## src/rtl/scan_selector.sv

```systemverilog
// rtl/scan_selector.sv - registered N:1 channel selector with manual and dwell-timed auto scan
// Optional feature: define SCAN_MASK_EN to add the per-channel mask port for auto scan.
module scan_selector #(
   parameter int WIDTH    = 8,
   parameter int CHANNELS = 8,
   parameter int SEL_W    = 3,
   parameter int DWELL    = 4
) (
   input  logic                      clk,
   input  logic                      rst,
   input  logic [CHANNELS*WIDTH-1:0] options,
   input  logic [SEL_W-1:0]          choice,
   input  logic                      mode,
   input  logic                      hold,
`ifdef SCAN_MASK_EN
   input  logic [CHANNELS-1:0]       mask,
`endif
   output logic [WIDTH-1:0]          result,
   output logic [SEL_W-1:0]          cur_ch,
   output logic                      step
);

   localparam int                CNT_W    = (DWELL > 1) ? $clog2(DWELL) : 1;
   localparam logic [CNT_W-1:0]  CNT_LAST = CNT_W'(DWELL - 1);
   localparam logic [SEL_W:0]    CH_LIM   = (SEL_W + 1)'(CHANNELS);

   logic [CNT_W-1:0] cnt;
   logic [WIDTH-1:0] opt [CHANNELS];
   logic [SEL_W-1:0] nxt;
   logic [SEL_W-1:0] show;
   logic             any_en;
   logic             expire;

   for (genvar k = 0; k < CHANNELS; k++) begin : g_unpack
      assign opt[k] = options[k*WIDTH +: WIDTH];
   end

`ifdef SCAN_MASK_EN
   logic [SEL_W:0]   wide;
   logic [SEL_W-1:0] idx;
   logic             found;

   // Cyclic search starting just above cur_ch; i == CHANNELS lands back on cur_ch itself.
   always_comb begin
      nxt    = cur_ch;
      any_en = |mask;
      found  = 1'b0;
      wide   = '0;
      idx    = '0;
      for (int i = 1; i <= CHANNELS; i++) begin
         wide = {1'b0, cur_ch} + (SEL_W + 1)'(i);
         if (wide >= CH_LIM)
            wide = wide - CH_LIM;
         idx = wide[SEL_W-1:0];
         if (!found && mask[idx]) begin
            nxt   = idx;
            found = 1'b1;
         end
      end
   end
`else
   localparam logic [SEL_W-1:0] CH_LAST = SEL_W'(CHANNELS - 1);

   always_comb begin
      any_en = 1'b1;
      nxt    = (cur_ch == CH_LAST) ? '0 : cur_ch + 1'b1;
   end
`endif

   assign expire = (cnt == CNT_LAST);
   assign show   = expire ? nxt : cur_ch;

   always_ff @(posedge clk) begin
      if (rst) begin
         result <= '0;
         cur_ch <= '0;
         step   <= 1'b0;
         cnt    <= '0;
      end else if (hold) begin
         step <= 1'b0;
      end else if (!mode) begin
         cnt <= '0;
         if ({1'b0, choice} < CH_LIM) begin
            cur_ch <= choice;
            result <= opt[choice];
            step   <= (choice != cur_ch);
         end else begin
            step <= 1'b0;
         end
      end else begin
         cnt    <= expire ? '0 : cnt + 1'b1;
         cur_ch <= show;
         step   <= expire && (nxt != cur_ch);
         // Reload every cycle so live data on the shown channel is tracked.
         result <= any_en ? opt[show] : '0;
      end
   end

endmodule

```

## config.mk

```make
export PLATFORM = ihp-sg13g2
export DESIGN_NAME = scan_selector
export DESIGN_NICKNAME = d
export VERILOG_FILES = /design/src/rtl/scan_selector.sv
export SDC_FILE = /design/constraint.sdc
export NUM_CORES = 1
export LEC_CHECK = 0
export BUFFER_PORTS_ARGS = -buffer_cell sg13g2_buf_2
export CELL_PAD_IN_SITES_DETAIL_PLACEMENT = 0
export CELL_PAD_IN_SITES_GLOBAL_PLACEMENT = 1
export CORE_MARGIN = 20
export CORE_UTILIZATION = 35
export DETAILED_ROUTE_END_ITERATION = 8
export PLACE_DENSITY_LB_ADDON = 0.2
export SYNTH_ARGS = -nofsm -noshare
export SYNTH_HDL_FRONTEND = slang
export SYNTH_SLANG_ARGS = --single-unit
export TNS_END_PERCENT = 30
```

## constraint.sdc

```tcl
create_clock -name clk -period 1.5 [get_ports clk]
set_input_delay 0.225 -clock clk [delete_from_list [all_inputs] [get_ports clk]]
set_output_delay 0.225 -clock clk [all_outputs]
set_load 0.02 [all_outputs]
```

==> results_dict.tcl, run 1 <==
set metrics [dict create \
    status "finished clean" \
    num_rows 27 \
    cp_data_required_time_ns 1.57 \
    regToRegSetupSlack_ns 0.10 \
    drt-total-wl_mm 11.9 \
    r2r_cells 7 \
    via_per_inst 6.49 \
    drc 0 \
    dp_hpwl_mm 9.81 \
    cap_violations 0 \
    r2r-start "cur_ch[1]$_SDFFE_PP0N_" \
    multi_input_area_sq_mm 0.00291 \
    timing.fmax_ghz 0.716 \
    peakVddDrop_v 0.00381 \
    critPathLaunchType "register" \
    gr-total-overflow 0 \
    tapCellCount 0 \
    detail-route-antenna-nets 0 \
    drt_first_pass_iters 4 \
    cp-endpoint "result[1]$_SDFFE_PP0N_" \
    cts.sinks 14 \
    period_needed_ns 1.40 \
    area_growth_pct 24.9 \
    instances_no_fill 405 \
    syn_area_sq_mm 0.00391 \
    tightestPinTransition_ns 0.490 \
    io_buffers 82 \
    ctsResizeCount 0 \
    die_h_microns 146 \
    syn_inst 292 \
    ys_ff_latch 14 \
    finClkSkew_ns 0.0106 \
    drv_fanout 0 \
    synth.distinct_cells 29 \
    path_cells "buf_1 -> buf_1 -> buf_1 -> a21oi_1 -> a221oi_1 -> o21ai_1 -> o21ai_1" \
    drt_iter0_markers 201 \
    final_util_pct 45.5 \
    crit_arrival_ns 1.46 \
    wl_per_cell_microns 29.3 \
    antenna_found_initial 0 \
    post_cts.repair.setup_buffers 0 \
    clk_latency_ns 0.19 \
    cts_tree "done" \
    synth_top_area_cell "dfrbpq_1" \
    reg2reg_to "result[1]$_SDFFE_PP0N_" \
    clockBufferDepth 2 \
    power_mw 1.14 \
    p_leak_nw 382 \
    yosysSeqAreaShare_pct 17.5 \
    dr_total_vias 2628 \
    drive_above_1_share_pct 23.0 \
    antenna_cells 0 \
    synth_ff_type "dfrbpq_1" \
    synth_warnings 1 \
    crit_start "cur_ch[1]$_SDFFE_PP0N_" \
    grt_pass1_vias 2602 \
    path_max_fanout 8 \
    slowest_stage "dfrbpq_1" \
    io_pins 83 \
    nFillCells 717 \
    rsz0062_at_grt "false" \
    setup_viol 0 \
    seq_area_sq_um 686 \
    final_nets 478 \
    slew_violations 0 \
    place.gp.congestion 0.537 \
    worst_path_most_repeated_cell "buf_1" \
    syn_area_per_cell_sq_um 13.4 \
    period_share_pct 93.2 \
    h-tree-depth 1 \
    ys_top_cells_by_area "dfrbpq_1 18%, mux4_1 17%, a21oi_1 12%" \
    hp-class "input pin to register" \
    end_kind "register" \
    cpPeakStageDelay_ns 0.24 \
    synth_common_cells "50 x a21oi_1, 30 x nor2b_1, 22 x a221oi_1, 22 x nor3_1, 20 x buf_1" \
    grt_first_pass_wirelength_mm 17.9 \
    hold_buffers 0 \
    track_usage_pct 7.39 \
    hold_violations 0 \
    clk_pin_slew_worst_paths_ns 0.06 \
    die_width_microns 146 \
    grt_start_max_net_pins 9 \
    dp.cells 402 \
    power_density_mw_per_mm2 234 \
    initial_utilization_pct 36.4 \
    worst-setup-path-type "register to register" \
    numCtsBuffers 3 \
    clockRootBuffer "buf_4" \
    dieArea_sq_mm 0.0212 \
    yosysTopAreaCellShare_pct 17.5 \
    slew_headroom_pct 80.5 \
    coreArea_sq_mm 0.0107 \
    synth_most_common_cell "a21oi_1" \
    setup_tns_ns 0 \
]
-- critical path: cells and delay by family, from the launching register on --
kind	cells	cell delay, ns
buf+inv	3	0.60
compound gates	4	0.47
flops	1	0.24
-- placed cells by master, fill, tap and decap left out, types with 2 or more instances in the layout --
cell type  netlist  routed
a221oi_1        22      22
nand2b_1        12      12
tiehi            1      14
nand3_1          2       2
and2_1           9       9
mux4_1          17      17
nor4_1           9       9
xnor2_1          3       3
inv_1           10      10
or2_1            2       2
nor3_1          22      22
xor2_1           4       4
nor2b_1         30      30
buf_4            1       4
buf_1           20      37
nor2_1          11      11
nand2_1          5       5
and4_1           2       2
buf_2            8      89
dfrbpq_1        14      14
or3_1            6       6
mux2_1           8       8
o21ai_1         19      19
a21oi_1         50      50
-- routing by layer --
| metal | vias up | global-route usage, % | wire, microns |
|---|---|---|---|
| Metal1 | 1336 | - | - |
| Metal2 | 1210 | 18.6 | 6020 |
| Metal3 | 82 | 11.8 | 5400 |
| Metal4 | 0 | 0 | 449 |
| Metal5 | - | 0 | 0 |
-- registers in the layout (all words and copies together), names as in the netlist --
register and cells:
cnt 2, result 8, step 1, cur_ch 3
-- layout make-up --
cell class	count	share of cell area (%)
clock buffer	3	0.892
sequential	14	14.0
inverter	10	1.11
timing repair buffer	127	22.3
tie	14	2.08
multi-input combinational	237	59.5
-- power breakdown --
group,switching [mW],internal (mW)
registers,0.0132,0.537
logic,0.212,0.211
clock network,0.0956,0.0744
-- kinds of logic after synthesis --
logic type             after synthesis  synth area share [%]
flip-flops                          14                  17.5
other                                1                 0.186
AND/OR/NAND/NOR                    113                  27.0
multiplexers                        25                  20.3
XOR/XNOR                             7                  2.60
buffers and inverters               40                  7.94
AO/OA/AOI/OAI                       92                  24.5
-- stage by stage --
stage	worst slack (ns)	hold slack [ns]	area [sq um]
floorplan	0.299	0.329	4000
global placement	0.213	0.364	4840
detailed placement	0.125	0.370	4840
CTS	0.112	0.214	4880
global route	0.0150	0.222	4880
finish	0.103	0.218	4880
-- how the worst min path moves through the flow --
stage,start,end,slack [ns],depth (start not counted)
after floorplan,cnt[1]$_SDFFE_PP0N_,cnt[1]$_SDFFE_PP0N_,0.33,2
final,rst,cur_ch[2]$_SDFFE_PP0N_,0.22,2
after global routing,rst,cur_ch[2]$_SDFFE_PP0N_,0.22,2
after global placement,cnt[1]$_SDFFE_PP0N_,cnt[1]$_SDFFE_PP0N_,0.36,2
after detailed placement,cnt[1]$_SDFFE_PP0N_,cnt[1]$_SDFFE_PP0N_,0.37,2
after CTS,rst,cur_ch[2]$_SDFFE_PP0N_,0.21,2
Note: power is estimated with default switching activity, not from simulation.
==> run 2, diff against run 1 <==
Settings changed: REMOVE_ABC_BUFFERS set to 1.
==> results_dict.tcl, run 2 (synthesis gave the netlist of run 1 again) <==
set metrics [dict create \
    status "finished clean" \
    antenna_cells 0 \
    mostFrequentLayoutCell "buf_2" \
    clockBufferDepth 2 \
    gr-total-overflow 0 \
    dp_hpwl_mm 9.68 \
    rsz0062_at_grt "false" \
    clockRootBuffer "buf_4" \
    pwr-share-comb_pct 36.8 \
    slew_violations 0 \
    dr_total_vias 2595 \
    via_per_inst 6.38 \
    io_buffers 82 \
    die_width_microns 146 \
    tightestPinTransition_ns 0.315 \
    dp.cells 404 \
    path_cells "buf_1 -> buf_1 -> buf_1 -> a21oi_1 -> a221oi_1 -> o21ai_1 -> o21ai_1" \
    ctsResizeCount 0 \
    p_leak_nw 384 \
    peakVddDrop_v 0.00383 \
    p_sw_share_pct 28.0 \
    place.gp.congestion 0.542 \
    end_kind "register" \
    period_needed_ns 1.35 \
    p_int_uw 823 \
    worst_path_most_repeated_cell "buf_1" \
    regMostFlops "result" \
    largest_register_ffs 8 \
    h-tree-depth 1 \
    antenna_found_initial 0 \
    instances_no_fill 407 \
    io_pins 83 \
    seqPwrFrac_pct 48.1 \
    cp_data_required_time_ns 1.57 \
    layout_common_cells "89 x buf_2, 50 x a21oi_1, 40 x buf_1" \
    drc 0 \
    final_nets 480 \
    cp_num_buf_inv 3 \
    cap_violations 0 \
    cpPeakStageDelay_ns 0.25 \
    period_share_pct 89.9 \
    power_density_mw_per_mm2 234 \
    p_switching_uw 320 \
    setup_viol 0 \
    initial_utilization_pct 36.4 \
    num_rows 27 \
    slowest_stage "dfrbpq_1" \
    dieArea_sq_mm 0.0212 \
    critPathLaunchType "register" \
    metal3_wirelength_mm 5.59 \
    numCtsBuffers 3 \
    path_delay_family "buffers and inverters" \
    drt_first_pass_iters 5 \
    drv_fanout 0 \
    drt_iter0_markers 179 \
    hold_buffers 0 \
    detail-route-antenna-nets 0 \
    wl_metal4_microns 261 \
    grt_first_pass_wirelength_mm 17.9 \
    wl_per_cell_microns 28.8 \
    path_max_fanout 8 \
    hp-class "input pin to register" \
    tapCellCount 0 \
    crit_arrival_ns 1.41 \
    drt-total-wl_mm 11.7 \
    power_mw 1.14 \
    clk_latency_ns 0.19 \
    grt_pass1_vias 2733 \
    drive_above_1_share_pct 22.6 \
    clk_pin_slew_worst_paths_ns 0.06 \
    final_util_pct 45.6 \
    setup_tns_ns 0 \
    area_growth_pct 25.1 \
    metal2Wirelength_mm 5.87 \
    cts_tree "done" \
    die_h_microns 146 \
    track_usage_pct 7.32 \
    cts.sinks 14 \
    timing.fmax_ghz 0.741 \
    worst-setup-path-type "register to register" \
    grt_start_max_net_pins 9 \
    post_cts.repair.setup_buffers 0 \
    slew_headroom_pct 87.4 \
    coreArea_sq_mm 0.0107 \
    hold_violations 0 \
    p_clk_share_pct 15.1 \
    top_regs "result x8, cur_ch x3, cnt x2" \
    finClkSkew_ns 0.00722 \
]
[run 2: changes by cell type in the layout (fill, tap and decap cells not counted), sizes merged]
cell / delta
buf: +2
[run 2: stage by stage]
step                      hold slack [ns]  setup slack (ns)  cell area [sq um]
after floorplan                     0.278            -0.834               3750
after global placement              0.361             0.221               4850
after detailed placement            0.367             0.183               4850
after CTS                           0.218             0.154               4890
after global routing                0.230            0.0355               4890
final                               0.223             0.151               4890
[run 2: layout make-up]
type                       count  area [sq um]
fill                         683          5840
timing repair buffer         129          1100
multi-input combinational    237          2910
inverter                      10          54.4
sequential                    14           686
tie                           14           102
clock buffer                   3          43.5
[run 2: worst paths after layout]
check                                            start                     end  slack [ns]  depth (start not counted)
worst min register to register     cnt[1]$_SDFFE_PP0N_     cnt[1]$_SDFFE_PP0N_        0.39                          2
worst min-delay path                               rst  cur_ch[2]$_SDFFE_PP0N_        0.22                          2
worst max register to register  cur_ch[1]$_SDFFE_PP0N_  result[1]$_SDFFE_PP0N_        0.15                          7
worst max-delay path            cur_ch[1]$_SDFFE_PP0N_  result[1]$_SDFFE_PP0N_        0.15                          7
[run 2: metal layers]
metal / track usage [%] / share of wire (%) / up-vias
Metal3: 12.3 / 48 / 50
Metal2: 17.6 / 50 / 1204
Metal1: - / - / 1341
Metal5: 0 / 0 / -
Metal4: 0 / 2.2 / 0
[run 2: power by group through the flow]
stage / sequential, mW / clock, mW / combinational [mW]
2_1_floorplan: 0.582 / 0 / 0.197
5_1_grt: 0.552 / 0.189 / 0.462
6_report: 0.550 / 0.172 / 0.421
3_3_place_gp: 0.559 / 0 / 0.415
4_1_cts: 0.550 / 0.178 / 0.421
3_5_place_dp: 0.559 / 0 / 0.419
==> run 3, diff against run 2 <==
Settings changed: CTS_BUF_LIST set to sg13g2_buf_16, CTS_CLUSTER_SIZE set to 8.
==> results_dict.tcl, run 3 (synthesis gave the netlist of run 1 again) <==
set metrics [dict create \
    path_cells "buf_1 -> buf_1 -> buf_1 -> a21oi_1 -> a221oi_1 -> o21ai_1 -> o21ai_1" \
    power_mw 1.39 \
    initial_utilization_pct 36.4 \
    cp_num_buf_inv 3 \
    multi_input_area_sq_mm 0.00291 \
    slew_headroom_pct 87.0 \
    gr-total-overflow 0 \
    cpPeakStageDelay_ns 0.23 \
    grt_start_max_net_pins 9 \
    dpl_worst_slack_ns 0.183 \
    timing.fmax_ghz 0.746 \
    path_max_fanout 8 \
    via_per_inst 6.46 \
    track_usage_pct 7.37 \
    r2r-start "cur_ch[1]$_SDFFE_PP0N_" \
    p_int_mw 1.04 \
    power_density_mw_per_mm2 279 \
    worst-setup-path-type "register to register" \
    hold_buffers 0 \
    setup_viol 0 \
    area_growth_pct 27.4 \
    grt_pass1_vias 2730 \
    clk_latency_ns 0.13 \
    post_cts.repair.setup_buffers 0 \
    hold_violations 0 \
    antenna_cells 0 \
    period_share_pct 89.3 \
    mostFrequentLayoutCell "buf_2" \
    crit_arrival_ns 1.34 \
    metal3_wirelength_mm 5.61 \
    dr_total_vias 2628 \
    metal2Wirelength_mm 5.94 \
    detail-route-antenna-nets 0 \
    p_sw_share_pct 24.9 \
    seqPwrFrac_pct 39.9 \
    largest_register_ffs 8 \
    drc 0 \
    cp_num_cells 7 \
    crit_start "cur_ch[1]$_SDFFE_PP0N_" \
    numCtsBuffers 3 \
    h-tree-depth 1 \
    hold_path_depth 2 \
    tapCellCount 0 \
    pwr-share-comb_pct 30.3 \
    instances_no_fill 407 \
    wl_metal4_microns 184 \
    io_buffers 82 \
    cap_violations 0 \
    dr.max_layer_used "Metal5" \
    p_leak_nw 381 \
    cts.sinks 14 \
    clockRootBuffer "buf_16" \
    drt-total-wl_mm 11.7 \
    final_util_pct 46.4 \
    slew_violations 0 \
    p_clk_share_pct 29.8 \
    holdWs_ns 0.290 \
    coreArea_sq_mm 0.0107 \
    period_needed_ns 1.34 \
    worst_path_most_repeated_cell "buf_1" \
    setup_ws_ns 0.160 \
    top_regs "result x8, cur_ch x3, cnt x2" \
    path_delay_family "buffers and inverters" \
    worstHoldStart "rst" \
    grt_first_pass_wirelength_mm 17.9 \
    seq_area_sq_um 686 \
    peakVddDrop_v 0.00570 \
    rsz0062_at_grt "false" \
    critPathLaunchType "register" \
    io_pins 83 \
    cts_tree "done" \
    dieArea_sq_mm 0.0212 \
    regMostFlops "result" \
    num_rows 27 \
    setup_tns_ns 0 \
    wl_per_cell_microns 28.8 \
    placed_area_sq_mm 0.00485 \
    slowest_stage "dfrbpq_1" \
    clk_pin_slew_worst_paths_ns 0.02 \
    die_h_microns 146 \
    nFillCells 677 \
    tightestPinTransition_ns 0.326 \
    p_switching_uw 347 \
    clockBufferDepth 2 \
    drive_above_1_share_pct 22.6 \
    dp_hpwl_mm 9.68 \
    cp_data_required_time_ns 1.50 \
    antenna_found_initial 0 \
    finClkSkew_ns 0.00157 \
    dp.cells 404 \
    end_kind "register" \
    final_nets 480 \
    ctsResizeCount 0 \
    design_area_sq_mm 0.00498 \
    drv_fanout 0 \
    r2r_cells 7 \
    die_width_microns 146 \
    layout_common_cells "89 x buf_2, 50 x a21oi_1, 40 x buf_1" \
    hp-class "input pin to register" \
    place.gp.congestion 0.542 \
    status "finished clean" \
    drt_iter0_markers 178 \
    drt_first_pass_iters 4 \
]
## run 3: routing by layer
| metal | vias to the layer above | global-route usage, % |
|---|---|---|
| Metal5 | - | 0 |
| Metal4 | 2 | 0 |
| Metal3 | 53 | 12.3 |
| Metal2 | 1229 | 17.8 |
| Metal1 | 1344 | - |
## run 3: final timing paths
| check | endpoint | slack (ns) |
|---|---|---|
| max | result[1]$_SDFFE_PP0N_ | 0.16 |
| min | cur_ch[2]$_SDFFE_PP0N_ | 0.29 |
| max reg2reg | result[1]$_SDFFE_PP0N_ | 0.16 |
| min reg2reg | cnt[1]$_SDFFE_PP0N_ | 0.37 |
## run 3: layout make-up
cell class | count | share of cell area (%)
flip-flops and latches | 14 | 13.8
inverters | 10 | 1.09
tie cells | 14 | 2.04
clock buffers | 3 | 2.73
repair buffers | 129 | 22.0
multi-input cells | 237 | 58.3
## run 3: power groups by stage
stage / logic, mW / registers, mW / clock network [mW]
floorplan: 0.197 / 0.582 / 0
global placement: 0.415 / 0.559 / 0
detailed placement: 0.419 / 0.559 / 0
CTS: 0.421 / 0.555 / 0.423
global route: 0.462 / 0.558 / 0.434
finish: 0.422 / 0.555 / 0.415
